### config.mk
export PLATFORM = ihp-sg13g2
export DESIGN_NAME = mr_control_unit_flat
export DESIGN_NICKNAME = d
export VERILOG_FILES = /design/src/rtl/mr_pkg.sv /design/src/rtl/mr_control_unit_if.sv /design/src/rtl/mr_branch_eval.sv /design/src/rtl/mr_control_unit.sv /design/src/flat_wrapper.sv
export SDC_FILE = /design/constraint.sdc
export NUM_CORES = 1
export LEC_CHECK = 0
export BUFFER_PORTS_ARGS = -buffer_cell sg13g2_buf_4
export CORE_AREA = 35 35 98 101
export CTS_CLUSTER_DIAMETER = 80
export DETAILED_ROUTE_END_ITERATION = 6
export DIE_AREA = 0 0 133 136
export HOLD_SLACK_MARGIN = 0.1
export PLACE_DENSITY = 0.44
export SLEW_MARGIN = 20
export SYNTH_ARGS = -nofsm -noshare
export SYNTH_HDL_FRONTEND = slang
export SYNTH_SLANG_ARGS = --single-unit
### constraint.sdc
create_clock -name clk -period 0.8 [get_ports clk]
set_input_delay 0 -clock clk [delete_from_list [all_inputs] [get_ports clk]]
set_output_delay 0 -clock clk [all_outputs]
set_load 0.02 [all_outputs]
### src/rtl/mr_pkg.sv
// Shared encodings for the Maquina Rudimentaria control path.
package mr_pkg;

  typedef enum logic [1:0] {
    CLS_LOAD   = 2'b00,
    CLS_STORE  = 2'b01,
    CLS_ALU    = 2'b10,
    CLS_BRANCH = 2'b11
  } op_class_t;

  typedef enum logic [1:0] {
    ALU_ADD = 2'b00,
    ALU_SUB = 2'b01,
    ALU_ASR = 2'b10,
    ALU_AND = 2'b11
  } alu_op_t;

  typedef enum logic [2:0] {
    S_FETCH       = 3'd0,
    S_DECODE      = 3'd1,
    S_EXEC_LOAD   = 3'd2,
    S_EXEC_STORE  = 3'd3,
    S_EXEC_ALU    = 3'd4,
    S_EXEC_BRANCH = 3'd5
  } state_t;

  typedef enum logic [2:0] {
    COND_ALWAYS = 3'b000,
    COND_Z      = 3'b001,
    COND_N      = 3'b010,
    COND_NZ     = 3'b011,
    COND_NEVER  = 3'b100,
    COND_NOT_Z  = 3'b101,
    COND_NOT_N  = 3'b110,
    COND_NOT_NZ = 3'b111
  } cond_t;

endpackage

### src/rtl/mr_control_unit_if.sv
// Control-unit <-> datapath signal bundle; master is the control unit.
interface mr_control_unit_if #(
    parameter int N = 16
) ();
    logic [N-1:0] ir;
    logic         mem_ready;
    logic         alu_z;
    logic         alu_n;
    logic         ld_ir;
    logic         ld_pc;
    logic         pc_sel;
    logic         addr_sel;
    logic         mem_we;
    logic         ld_reg;
    logic         reg_src;
    logic [1:0]   alu_op;
    logic         alu_operar;
    logic         alu_imm;
    logic         ld_flags;
    logic         flag_z;
    logic         flag_n;
    logic [2:0]   state;

    modport master (
        input  ir, mem_ready, alu_z, alu_n,
        output ld_ir, ld_pc, pc_sel, addr_sel, mem_we, ld_reg, reg_src,
               alu_op, alu_operar, alu_imm, ld_flags, flag_z, flag_n, state
    );

    modport slave (
        output ir, mem_ready, alu_z, alu_n,
        input  ld_ir, ld_pc, pc_sel, addr_sel, mem_we, ld_reg, reg_src,
               alu_op, alu_operar, alu_imm, ld_flags, flag_z, flag_n, state
    );
endinterface

### src/rtl/mr_branch_eval.sv
// Branch condition decode against the registered Z/N flags.
module mr_branch_eval
    import mr_pkg::*;
(
    input  logic [2:0] cond,
    input  logic       flag_z,
    input  logic       flag_n,
    output logic       taken
);
    always_comb begin
        taken = 1'b0;
        case (cond_t'(cond))
            COND_ALWAYS: taken = 1'b1;
            COND_Z:      taken = flag_z;
            COND_N:      taken = flag_n;
            COND_NZ:     taken = flag_n | flag_z;
            COND_NEVER:  taken = 1'b0;
            COND_NOT_Z:  taken = ~flag_z;
            COND_NOT_N:  taken = ~flag_n;
            COND_NOT_NZ: taken = ~(flag_n | flag_z);
            default:     taken = 1'b0;
        endcase
    end
endmodule

### src/rtl/mr_control_unit.sv
// Multi-cycle fetch/decode/execute sequencer with registered Z/N flags.
module mr_control_unit
    import mr_pkg::*;
#(
    parameter int N = 16
) (
    input logic clk,
    input logic rst,
    mr_control_unit_if.master bus
);
    localparam int CLS_HI  = N - 1;
    localparam int COND_HI = N - 3;

    state_t     state_q;
    logic       flag_z_q;
    logic       flag_n_q;
    logic       taken;

    logic       ld_ir;
    logic       ld_pc;
    logic       pc_sel;
    logic       addr_sel;
    logic       mem_we;
    logic       ld_reg;
    logic       reg_src;
    logic [1:0] alu_op;
    logic       alu_operar;
    logic       alu_imm;
    logic       ld_flags;

    mr_branch_eval u_branch_eval (
        .cond   (bus.ir[COND_HI -: 3]),
        .flag_z (flag_z_q),
        .flag_n (flag_n_q),
        .taken  (taken)
    );

    // Strobes are gated by rst so an aborted instruction has no side effects.
    always_comb begin
        ld_ir      = 1'b0;
        ld_pc      = 1'b0;
        pc_sel     = 1'b0;
        addr_sel   = 1'b0;
        mem_we     = 1'b0;
        ld_reg     = 1'b0;
        reg_src    = 1'b0;
        alu_op     = ALU_ADD;
        alu_operar = 1'b0;
        alu_imm    = 1'b0;
        ld_flags   = 1'b0;
        if (!rst) begin
            case (state_q)
                S_FETCH: begin
                    if (bus.mem_ready) begin
                        ld_ir = 1'b1;
                        ld_pc = 1'b1;
                    end
                end
                S_EXEC_LOAD: begin
                    addr_sel = 1'b1;
                    if (bus.mem_ready) begin
                        ld_reg     = 1'b1;
                        reg_src    = 1'b1;
                        alu_operar = 1'b1;
                        alu_op     = ALU_ADD;
                        ld_flags   = 1'b1;
                    end
                end
                S_EXEC_STORE: begin
                    addr_sel = 1'b1;
                    mem_we   = 1'b1;
                end
                S_EXEC_ALU: begin
                    alu_operar = 1'b1;
                    alu_op     = bus.ir[1:0];
                    alu_imm    = bus.ir[2];
                    ld_reg     = 1'b1;
                    ld_flags   = 1'b1;
                end
                S_EXEC_BRANCH: begin
                    if (taken) begin
                        ld_pc  = 1'b1;
                        pc_sel = 1'b1;
                    end
                end
                default: ;
            endcase
        end
    end

    always_ff @(posedge clk) begin
        if (rst) begin
            state_q  <= S_FETCH;
            flag_z_q <= 1'b0;
            flag_n_q <= 1'b0;
        end else begin
            if (ld_flags) begin
                flag_z_q <= bus.alu_z;
                flag_n_q <= bus.alu_n;
            end
            case (state_q)
                S_FETCH: if (bus.mem_ready) state_q <= S_DECODE;
                S_DECODE: begin
                    case (op_class_t'(bus.ir[CLS_HI -: 2]))
                        CLS_LOAD:   state_q <= S_EXEC_LOAD;
                        CLS_STORE:  state_q <= S_EXEC_STORE;
                        CLS_ALU:    state_q <= S_EXEC_ALU;
                        CLS_BRANCH: state_q <= S_EXEC_BRANCH;
                        default:    state_q <= S_FETCH;
                    endcase
                end
                S_EXEC_LOAD,
                S_EXEC_STORE: if (bus.mem_ready) state_q <= S_FETCH;
                S_EXEC_ALU,
                S_EXEC_BRANCH: state_q <= S_FETCH;
                default:       state_q <= S_FETCH;
            endcase
        end
    end

    assign bus.ld_ir      = ld_ir;
    assign bus.ld_pc      = ld_pc;
    assign bus.pc_sel     = pc_sel;
    assign bus.addr_sel   = addr_sel;
    assign bus.mem_we     = mem_we;
    assign bus.ld_reg     = ld_reg;
    assign bus.reg_src    = reg_src;
    assign bus.alu_op     = alu_op;
    assign bus.alu_operar = alu_operar;
    assign bus.alu_imm    = alu_imm;
    assign bus.ld_flags   = ld_flags;
    assign bus.flag_z     = flag_z_q;
    assign bus.flag_n     = flag_n_q;
    assign bus.state      = state_q;
endmodule

### src/flat_wrapper.sv
// flat-port wrapper written by rule: the top's interface ports become plain ports
module mr_control_unit_flat import mr_pkg::*;
#(
    parameter int N = 16
)
  (clk, rst, bus_ir, bus_mem_ready, bus_alu_z, bus_alu_n, bus_ld_ir, bus_ld_pc, bus_pc_sel, bus_addr_sel, bus_mem_we, bus_ld_reg, bus_reg_src, bus_alu_op, bus_alu_operar, bus_alu_imm, bus_ld_flags, bus_flag_z, bus_flag_n, bus_state);
  mr_control_unit_if #(.N(N)) bus_i ();
  input logic clk;
  input logic rst;
  input wire logic [$bits(bus_i.ir)-1:0] bus_ir;
  input wire logic [$bits(bus_i.mem_ready)-1:0] bus_mem_ready;
  input wire logic [$bits(bus_i.alu_z)-1:0] bus_alu_z;
  input wire logic [$bits(bus_i.alu_n)-1:0] bus_alu_n;
  output wire logic [$bits(bus_i.ld_ir)-1:0] bus_ld_ir;
  output wire logic [$bits(bus_i.ld_pc)-1:0] bus_ld_pc;
  output wire logic [$bits(bus_i.pc_sel)-1:0] bus_pc_sel;
  output wire logic [$bits(bus_i.addr_sel)-1:0] bus_addr_sel;
  output wire logic [$bits(bus_i.mem_we)-1:0] bus_mem_we;
  output wire logic [$bits(bus_i.ld_reg)-1:0] bus_ld_reg;
  output wire logic [$bits(bus_i.reg_src)-1:0] bus_reg_src;
  output wire logic [$bits(bus_i.alu_op)-1:0] bus_alu_op;
  output wire logic [$bits(bus_i.alu_operar)-1:0] bus_alu_operar;
  output wire logic [$bits(bus_i.alu_imm)-1:0] bus_alu_imm;
  output wire logic [$bits(bus_i.ld_flags)-1:0] bus_ld_flags;
  output wire logic [$bits(bus_i.flag_z)-1:0] bus_flag_z;
  output wire logic [$bits(bus_i.flag_n)-1:0] bus_flag_n;
  output wire logic [$bits(bus_i.state)-1:0] bus_state;
  assign bus_i.ir = bus_ir;
  assign bus_i.mem_ready = bus_mem_ready;
  assign bus_i.alu_z = bus_alu_z;
  assign bus_i.alu_n = bus_alu_n;
  assign bus_ld_ir = bus_i.ld_ir;
  assign bus_ld_pc = bus_i.ld_pc;
  assign bus_pc_sel = bus_i.pc_sel;
  assign bus_addr_sel = bus_i.addr_sel;
  assign bus_mem_we = bus_i.mem_we;
  assign bus_ld_reg = bus_i.ld_reg;
  assign bus_reg_src = bus_i.reg_src;
  assign bus_alu_op = bus_i.alu_op;
  assign bus_alu_operar = bus_i.alu_operar;
  assign bus_alu_imm = bus_i.alu_imm;
  assign bus_ld_flags = bus_i.ld_flags;
  assign bus_flag_z = bus_i.flag_z;
  assign bus_flag_n = bus_i.flag_n;
  assign bus_state = bus_i.state;
  mr_control_unit #(.N(N)) u_core (.clk(clk), .rst(rst), .bus(bus_i));
endmodule
==> flow_summary_export.csv, run 1 <==
group,metric,value,unit
timing,rsz0062_at_grt,"yes",
power,leakage,161,nW
logic_synthesis,yosysWarnings,1,
logic_synthesis,syn_avg_cell_area,13.5,um^2
timing,setup_tns,-0.172,ns
detailed_routing,num_vias,440,
timing,hold_viol,0,
layout,nets,125,
grt,grt_usage,0.0185,
logic_synthesis,netlist_top_cells_area,"dfrbpq_1 (39%), and2_1 (5.8%), nand2b_1 (5.8%)",
logic_synthesis,synth_largest_area_cell,"dfrbpq_1",
power,vdd_drop_max,2.39,mV
logic_synthesis,synthCells,46,
detailed_routing,drcViolationCount,0,
floorplan,rows,16,
timing,relSlewSlack,0.956,
timing,finalSetupViolations,9,
timing,fin_crit,0.849,ns
timing,fmax,1180,MHz
grt,grt_pass1_wl,3.36,mm
clock_network,clock_sinks,5,
job,cap_violations,0,
worst_setup_path,critPathRequiredTime,0.80,ns
layout,syn_to_final_growth,121,%
placement,dpl.hpwl,2.12,mm
layout,drive_above_1_share,0.447,
timing,clock-skew-final,0.00597,ns
grt,grt_remaining_overflow,0,
detailed_routing,wirelength,2.48,mm
logic_synthesis,netlist_area,622,um^2
placement,dpl_cell_area,1110,um^2
timing,setup_ws,-0.0491,ns
grt,antenna_found_initial,0,
hold_path,hp-class,"input port to flop",
floorplan,die_area,18100,um^2
clock_network,cts_made_buffers,3,
power,power_density,506,nW/um^2
worst_setup_path,crit_path_start_kind,"flop",
detailed_routing,wl_per_cell,24.0,um
detailed_routing,ant_nets,0,
detailed_routing,drt-pass1-iter-count,2,
floorplan,core-area,3800,um^2
hold_path,min_delay_path_depth,4,
logic_synthesis,synth_cell_types,20,
logic_synthesis,ys_ff_latch,5,
worst_setup_path,crit_fanout,4,
layout,fin_util,0.362,
grt,grt_start_max_net_pins,6,
clock_network,cts_max_level,1,
timing,drv_slew,0,
status,status,"finished with violations",
floorplan,taps,0,
layout,antenna_cells,0,
status,failed_checks,"setup timing",
placement,io_buffers,29,
worst_setup_path,worstSetupPathType,"flop to output pin",
power,combPwrFrac,0.273,
worst_setup_path,worst_setup_path_end_kind,"output pin",
logic_synthesis,synth_top_area_share,0.394,
layout,design_area,1380,um^2
floorplan,die_x,133,um
grt,grt_pass1_vias,479,
clock_network,cts-root-buf,"buf_2",
power,switching_share,0.212,
timing,max_slew.worst_pin.slew,0.111,ns
clock_network,cts_tree,"built",
power,seqPwrFrac,0.521,
power,switching_power,0.148,mW
worst_setup_path,slowest_delay,0.22,ns
clock_network,max-clock-path-buffers,2,
timing,drv_fanout,0,
worst_setup_path,r2r_cells,5,
detailed_routing,first_iter_violations,5,
floorplan,ioPinCount,38,
worst_setup_path,worstPathArrival,0.85,ns
power,clkPwrFrac,0.206,
clock_network,worstSkewPairLatency,0.14,ns
floorplan,die_h,136,um
placement,finalWeightedCongestion,0.500,
worst_setup_path,critPathSlowestCell,"or4_2",
worst_setup_path,cp_cell_sequence,"nand2b_1 > or4_2 > o21ai_1 > buf_4",
floorplan,initial_core_util,0.164,
timing,post-route-period-util,1.06,
power,power.internal,0.548,mW
clock_network,clk_pin_slew,0.04,ns
detailed_routing,via_per_inst,4.27,
logic_synthesis,yosysSeqAreaShare,0.394,
-- flip-flops by register name, indices dropped and copies added (netlist names) --
register           cells
u_core.bus.flag_n      1
u_core.bus.flag_z      1
u_core.bus.state       3
-- repair_timing --
item / in CTS / in global routing
setup buffers: 7 / 3
endpoints found under the hold margin: 5 / 0
pin swaps: 7 / 8
resized for setup: 10 / 5
hold buffers: 6 / 0
endpoints found under the setup margin: 10 / 12
-- synth_stat cells, drive strengths merged --
library cell,count
dfrbpq,5
inv,5
a21oi,4
and2,4
nand2b,4
nor2,4
nand2,3
o21ai,3
a22oi,2
buf,2
nand3b,2
nor2b,2
a221oi,1
and3,1
or2,1
or4,1
tiehi,1
xnor2,1
-- metrics by stage --
step	power [mW]	hold WS, ns	cells	setup slack, ns
5_1_grt	0.729	0.113	103	-0.132
3_5_place_dp	0.515	0.150	83	0.0300
2_1_floorplan	0.427	0.0527	50	-0.00593
6_report	0.696	0.103	103	-0.0491
4_1_cts	0.695	0.101	100	-0.0631
3_3_place_gp	0.515	0.150	83	0.0415
-- cells in the final DEF, fill, tap and decap left out --
master and n:
buf_4 24, buf_1 15, dlygate4sd3_1 6, inv_1 5
buf_8 5, dfrbpq_2 5, tiehi 5, nand2b_1 4
buf_2 4, and2_1 3, nor2_1 3, o21ai_1 3
nand3b_1 2, a21oi_2 2, a22oi_1 2, nand2_1 2
a21oi_1 2, or2_1 1, nor2_2 1, and2_2 1
nand2_2 1, nor2b_2 1, xnor2_1 1, or4_2 1
inv_2 1, a221oi_1 1, and3_1 1, nor2b_1 1
-- per-layer routing --
| layer | vias up | track usage | wire length (um) |
|---|---|---|---|
| Metal1 | 263 | - | - |
| Metal5 | - | 0 | 0 |
| Metal3 | 0 | 0.0365 | 1270 |
| Metal4 | 0 | 0 | 0 |
| Metal2 | 177 | 0.0375 | 1210 |
-- worst max-delay path: cells and delay by family (launching register included) --
kind,cells,cell delay [ns]
AO/OA/AOI/OAI,1,0.06
buffers and inverters,1,0.14
flip-flops,1,0.19
AND/OR/NAND/NOR,2,0.32
-- cell type report --
cell class	count	area, um^2
flip-flops and latches	5	254
clock inverters	1	5.44
repair buffers	51	682
inverters	5	29.0
fillers	269	2430
multi-input cells	33	343
tie cells	5	36.3
clock buffers	3	27.2
-- final timing paths --
kind / from / to / slack [ns]
worst max-delay path: u_core.bus.state[0]$_SDFFE_PP0P_ / bus_ld_pc / -0.05
worst min-delay path: bus_mem_ready / u_core.bus.state[1]$_SDFFE_PP0P_ / 0.10
worst max register to register: u_core.bus.state[1]$_SDFFE_PP0P_ / u_core.bus.flag_n$_SDFFE_PP0P_ / 0
worst min register to register: u_core.bus.flag_z$_SDFFE_PP0P_ / u_core.bus.flag_z$_SDFFE_PP0P_ / 0.38
-- logic make-up after synthesis --
logic type / count (synthesis) / synth area share
DFF: 5 / 0.394
and+or+nand+nor: 22 / 0.335
other: 1 / 0.0117
buffers and inverters: 7 / 0.0671
xor gates and xnor gates: 1 / 0.0233
AOI/OAI and AO/OA: 10 / 0.169
-- power groups by stage --
stage	Clock [mW]	Combinational [mW]	Sequential [mW]
floorplan	0	0.0546	0.372
global placement	0	0.148	0.366
detailed placement	0	0.149	0.366
CTS	0.147	0.185	0.364
global route	0.160	0.206	0.363
finish	0.143	0.190	0.363
(Power assumes the default switching activity.)
==> run 2: changes to the inputs <==
--- a/config.mk
+++ b/config.mk
@@ -7,11 +7,11 @@
 export LEC_CHECK = 0
 export BUFFER_PORTS_ARGS = -buffer_cell sg13g2_buf_4
 export CORE_AREA = 35 35 98 101
-export CTS_CLUSTER_DIAMETER = 80
+export CTS_CLUSTER_DIAMETER = 150
 export DETAILED_ROUTE_END_ITERATION = 6
 export DIE_AREA = 0 0 133 136
 export HOLD_SLACK_MARGIN = 0.1
-export PLACE_DENSITY = 0.44
+export PLACE_DENSITY = 0.45
 export SLEW_MARGIN = 20
 export SYNTH_ARGS = -nofsm -noshare
 export SYNTH_HDL_FRONTEND = slang
==> flow_summary_export.csv, run 2 (synthesis gave the netlist of run 1 again) <==
group,metric,value,unit
grt,grt_pass1_wl,3.72,mm
layout,final_common_cell,"buf_4",
worst_setup_path,cp_cell_sequence,"nand2b_1 > or4_2 > o21ai_1 > buf_4",
floorplan,die_h,136,um
layout,nets,124,
timing,finalSetupViolations,7,
job,cap_violations,0,
detailed_routing,via_per_inst,4.71,
grt,grt_pass1_vias,525,
timing,fin_crit,0.855,ns
layout,fin_util,0.376,
power,power_density,492,nW/um^2
layout,drive_above_1_share,0.480,
clock_network,cts-root-buf,"buf_2",
status,status,"finished with violations",
detailed_routing,ant_nets,0,
worst_setup_path,slowest_delay,0.23,ns
power,leakage,161,nW
floorplan,initial_core_util,0.164,
clock_network,max-clock-path-buffers,2,
grt,grt_start_max_net_pins,7,
worst_setup_path,critPathRequiredTime,0.80,ns
clock_network,cts_max_level,1,
placement,dpl.hpwl,2.12,mm
worst_setup_path,worstSetupPathType,"flop to output pin",
timing,fmax,1170,MHz
placement,io_buffers,29,
floorplan,core-area,3800,um^2
detailed_routing,wirelength,2.60,mm
layout,antenna_cells,0,
timing,post-route-period-util,1.07,
clock_network,cts_tree,"built",
grt,grt_remaining_overflow,0,
status,failed_checks,"setup timing",
detailed_routing,drt-pass1-iter-count,4,
grt,grt_usage,0.0200,
worst_setup_path,crit_fanout,4,
layout,nFillCells,264,
floorplan,die_area,18100,um^2
detailed_routing,wl_per_cell,25.5,um
power,power,0.703,mW
timing,max_slew.worst_pin.slew,0.139,ns
layout,largest_reg_flops,3,
floorplan,die_x,133,um
clock_network,worstSkewPairLatency,0.14,ns
power,vdd_drop_max,5.61,mV
floorplan,rows,16,
clock_network,clock_sinks,5,
worst_setup_path,worst_setup_path_end_kind,"output pin",
floorplan,ioPinCount,38,
worst_setup_path,critPathSlowestCell,"or4_2",
layout,syn_to_final_growth,130,%
detailed_routing,drcViolationCount,0,
placement,finalWeightedCongestion,0.501,
layout,final_cell_mix,"buf_4 (19), buf_1 (13), buf_8 (10), dlygate4sd3_1 (6)",
clock_network,clk_pin_slew,0.04,ns
hold_path,hp-class,"input port to flop",
clock_network,cts_made_buffers,3,
detailed_routing,num_vias,480,
floorplan,taps,0,
grt,antenna_found_initial,0,
timing,rsz0062_at_grt,"yes",
timing,drv_slew,0,
timing,clock-skew-final,0.00299,ns
timing,hold_viol,0,
timing,relSlewSlack,0.945,
worst_setup_path,crit_path_start_kind,"flop",
timing,drv_fanout,0,
timing,setup_ws,-0.0548,ns
worst_setup_path,worstPathArrival,0.85,ns
detailed_routing,first_iter_violations,9,
## run 2: cell type report
type                       instances  area, um^2  share of cell area
clock buffer                       3        27.2              0.0190
clock inverter                     1        5.44             0.00381
inverter                           5        30.8              0.0216
multi-input combinational         33         357               0.250
sequential                         5         250               0.175
tie                                5        36.3              0.0254
timing repair buffer              50         722               0.505
## run 2: path summary, 6_finish.rpt
check | depth (start not counted) | slack, ns | startpoint | endpoint
worst max-delay path | 4 | -0.05 | u_core.bus.state[0]$_SDFFE_PP0P_ | bus_ld_pc
worst min-delay path | 4 | 0.10 | rst | u_core.bus.state[0]$_SDFFE_PP0P_
worst max register to register | 5 | 0 | u_core.bus.state[2]$_SDFFE_PP0P_ | u_core.bus.flag_n$_SDFFE_PP0P_
worst min register to register | 2 | 0.31 | u_core.bus.flag_z$_SDFFE_PP0P_ | u_core.bus.flag_z$_SDFFE_PP0P_
## run 2: what timing repair did
item | 4_1_cts | 5_1_grt
hold buffers | 3 | 3
setup endpoints to repair | 11 | 13
setup buffers | 8 | 5
resized for setup | 15 | 8
pin swaps | 8 | 8
hold endpoints to repair | 5 | 2
## run 2: stage by stage
stage          area (um^2)  instances  hold WS [ns]  setup slack (ns)  setup TNS, ns
3_3_place_gp          1090         81         0.148            0.0381              0
3_5_place_dp          1090         81         0.152            0.0298              0
6_report              1430        102         0.102           -0.0548         -0.211
5_1_grt               1430        102         0.103            -0.145          -1.00
4_1_cts               1320         96       0.00220           -0.0517         -0.210
2_1_floorplan          657         50        0.0527          -0.00593        -0.0118
## run 2: layer usage
metal,routed length (um),track usage
Metal3,1340,0.0399
Metal4,15,0
Metal2,1240,0.0398
Metal5,0,0
## run 2: critical path, delay by kind of cell (launching register included)
kind	cells	cell delay (ns)
simple gates	2	0.33
flops	1	0.20
buf+inv	1	0.13
compound gates	1	0.06
## run 2: where the power goes
| group | internal, mW | switching (mW) |
|---|---|---|
| clock | 0.0772 | 0.0622 |
| combinational | 0.120 | 0.0797 |
| sequential | 0.356 | 0.00826 |
==> run 3: changes to the inputs <==
==> constraint.sdc (replaced) <==
create_clock -name clk -period 0.8 [get_ports clk]
set_input_delay 0.04 -clock clk [delete_from_list [all_inputs] [get_ports clk]]
set_output_delay 0.04 -clock clk [all_outputs]
set_load 0.02 [all_outputs]
==> flow_summary_export.csv, run 3 (synthesis gave the netlist of run 1 again) <==
group,metric,value,unit
clock_network,cts-root-buf,"buf_2",
detailed_routing,ant_nets,0,
timing,clock-skew-final,0.00347,ns
timing,max_slew.worst_pin.slew,0.142,ns
worst_setup_path,r2r_start,"u_core.bus.state[2]$_SDFFE_PP0P_",
power,leakage,159,nW
detailed_routing,first_iter_violations,5,
timing,post-route-period-util,1.13,
power,vdd_drop_max,11.1,mV
placement,finalWeightedCongestion,0.520,
clock_network,max-clock-path-buffers,2,
floorplan,die_h,136,um
clock_network,cts_made_buffers,3,
worst_setup_path,r2r_slack,0,ns
timing,finalSetupViolations,9,
floorplan,die_area,18100,um^2
grt,grtUsagemetal2,0.0474,
floorplan,ioPinCount,38,
grt,grt_remaining_overflow,0,
detailed_routing,dr_wl_metal3,1.10,mm
worst_setup_path,path_buf_inv,1,
hold_path,min_from,"bus_mem_ready",
hold_path,holdPathEnd,"u_core.bus.state[0]$_SDFFE_PP0P_",
status,status,"finished with violations",
timing,drv_slew,0,
clock_network,clock_sinks,5,
detailed_routing,wl_metal4,0,um
worst_setup_path,worstPathArrival,0.86,ns
timing,rsz0062_at_grt,"yes",
clock_network,clk_pin_slew,0.04,ns
layout,fin_util,0.380,
grt,grt_pass1_vias,533,
floorplan,rows,16,
grt,grt_usage,0.0188,
timing,setup_ws,-0.102,ns
hold_path,min_delay_path_depth,3,
worst_setup_path,worst_setup_path_end_kind,"output pin",
worst_setup_path,path_delay_family,"simple AND/OR/NAND/NOR gates",
detailed_routing,wl_per_cell,24.0,um
detailed_routing,metal2Wirelength,1.50,mm
detailed_routing,drcViolationCount,0,
timing,fmax,1110,MHz
power,power_density,487,nW/um^2
worst_setup_path,crit_fanout,5,
floorplan,initial_core_util,0.164,
grt,grt-busiest-layer,"Metal2",
clock_network,cts_max_level,1,
clock_network,worstSkewPairLatency,0.14,ns
placement,post-place-ws,0.0424,ns
layout,nets,130,
hold_path,hp-class,"input port to flop",
placement,dpl.hpwl,2.13,mm
grt,antenna_found_initial,0,
grt,use_metal4,0,
layout,final_cell_mix,"buf_4 (22), buf_1 (18), buf_8 (7), buf_2 (6), dlygate4sd3_1 (6)",
status,failed_checks,"setup timing",
timing,drv_fanout,0,
layout,final_common_cell,"buf_4",
worst_setup_path,critPathSlowestCell,"or4_2",
job,cap_violations,0,
worst_setup_path,r2r-end,"u_core.bus.flag_n$_SDFFE_PP0P_",
floorplan,taps,0,
worst_setup_path,cp_cell_sequence,"nand2b_1 > or4_2 > o21ai_1 > buf_4",
timing,relSlewSlack,0.943,
timing,fin_crit,0.902,ns
detailed_routing,drt-pass1-iter-count,3,
floorplan,die_x,133,um
clock_network,cts_tree,"built",
worst_setup_path,critPathRequiredTime,0.76,ns
timing,hold_viol,0,
layout,largest_reg_flops,3,
worst_setup_path,r2r_cells,5,
detailed_routing,wirelength,2.60,mm
worst_setup_path,crit_path_start_kind,"flop",
worst_setup_path,worstSetupPathType,"flop to output pin",
detailed_routing,via_per_inst,4.53,
grt,grt_start_max_net_pins,7,
grt,grt_pass1_wl,3.54,mm
layout,syn_to_final_growth,132,%
floorplan,core-area,3800,um^2
grt,grtUsagemetal3,0.0297,
detailed_routing,num_vias,489,
placement,io_buffers,29,
worst_setup_path,slowest_delay,0.23,ns
layout,antenna_cells,0,
layout,drive_above_1_share,0.463,
-- run 3: worst max path at each step --
stage | cells past startpoint | slack [ns] | to | start
global route | 4 | -0.17 | bus_ld_pc | u_core.bus.state[0]$_SDFFE_PP0P_
CTS | 4 | -0.1 | bus_ld_pc | u_core.bus.state[0]$_SDFFE_PP0P_
finish | 4 | -0.10 | bus_ld_pc | u_core.bus.state[0]$_SDFFE_PP0P_
global placement | 4 | 0.03 | u_core.bus.flag_n$_SDFFE_PP0P_ | u_core.bus.state[1]$_SDFFE_PP0P_
detailed placement | 4 | 0.04 | u_core.bus.flag_n$_SDFFE_PP0P_ | u_core.bus.state[1]$_SDFFE_PP0P_
floorplan | 4 | -0.002 | u_core.bus.flag_z$_SDFFE_PP0P_ | u_core.bus.state[1]$_SDFFE_PP0P_
-- run 3: metrics by stage --
| step | cells | instance area (um^2) | TNS [ns] | power, mW | hold slack (ns) |
|---|---|---|---|---|---|
| after floorplan | 50 | 659 | -0.00487 | 0.428 | 0.0927 |
| after global routing | 108 | 1440 | -1.34 | 0.740 | 0.133 |
| after detailed placement | 83 | 1110 | 0 | 0.516 | 0.196 |
| after global placement | 83 | 1110 | 0 | 0.517 | 0.198 |
| after CTS | 105 | 1410 | -0.581 | 0.702 | 0.116 |
| final | 108 | 1440 | -0.559 | 0.703 | 0.127 |
-- run 3: layout make-up --
type | instances | area (um^2)
Inverter | 5 | 29.0
Clock inverter | 1 | 5.44
Timing Repair Buffer | 56 | 740
Fill cell | 261 | 2360
Clock buffer | 3 | 27.2
Tie cell | 5 | 36.3
Multi-Input combinational cell | 33 | 352
Sequential cell | 5 | 254
-- run 3: worst reg2reg max path, stage delays in order, from the launching register on --
cell and delay (ns):
dfrbpq_2 0.21, nand3b_1 0.12, buf_2 0.10, a21oi_2 0.10, nand2b_1 0.11, a21oi_2 0.05
-- run 3: what timing repair did --
item | CTS | global route
endpoints found under the setup margin | 10 | 12
endpoints found under the hold margin | 4 | 0
gates resized for setup | 14 | 6
hold buffers | 6 | 0
pin swaps | 12 | 11
setup buffers | 12 | 4
-- run 3: layer usage --
layer | share of wire | vias to the layer above
Metal5 | 0 | -
Metal4 | 0 | 0
Metal3 | 0.42 | 0
Metal2 | 0.58 | 216
Metal1 | - | 273
-- run 3: where the power goes --
part	switching (mW)	internal [mW]	total [mW]
Clock	0.0618	0.0772	0.139
Sequential	0.00801	0.357	0.365
Combinational	0.0774	0.122	0.199
Total	0.147	0.556	0.703
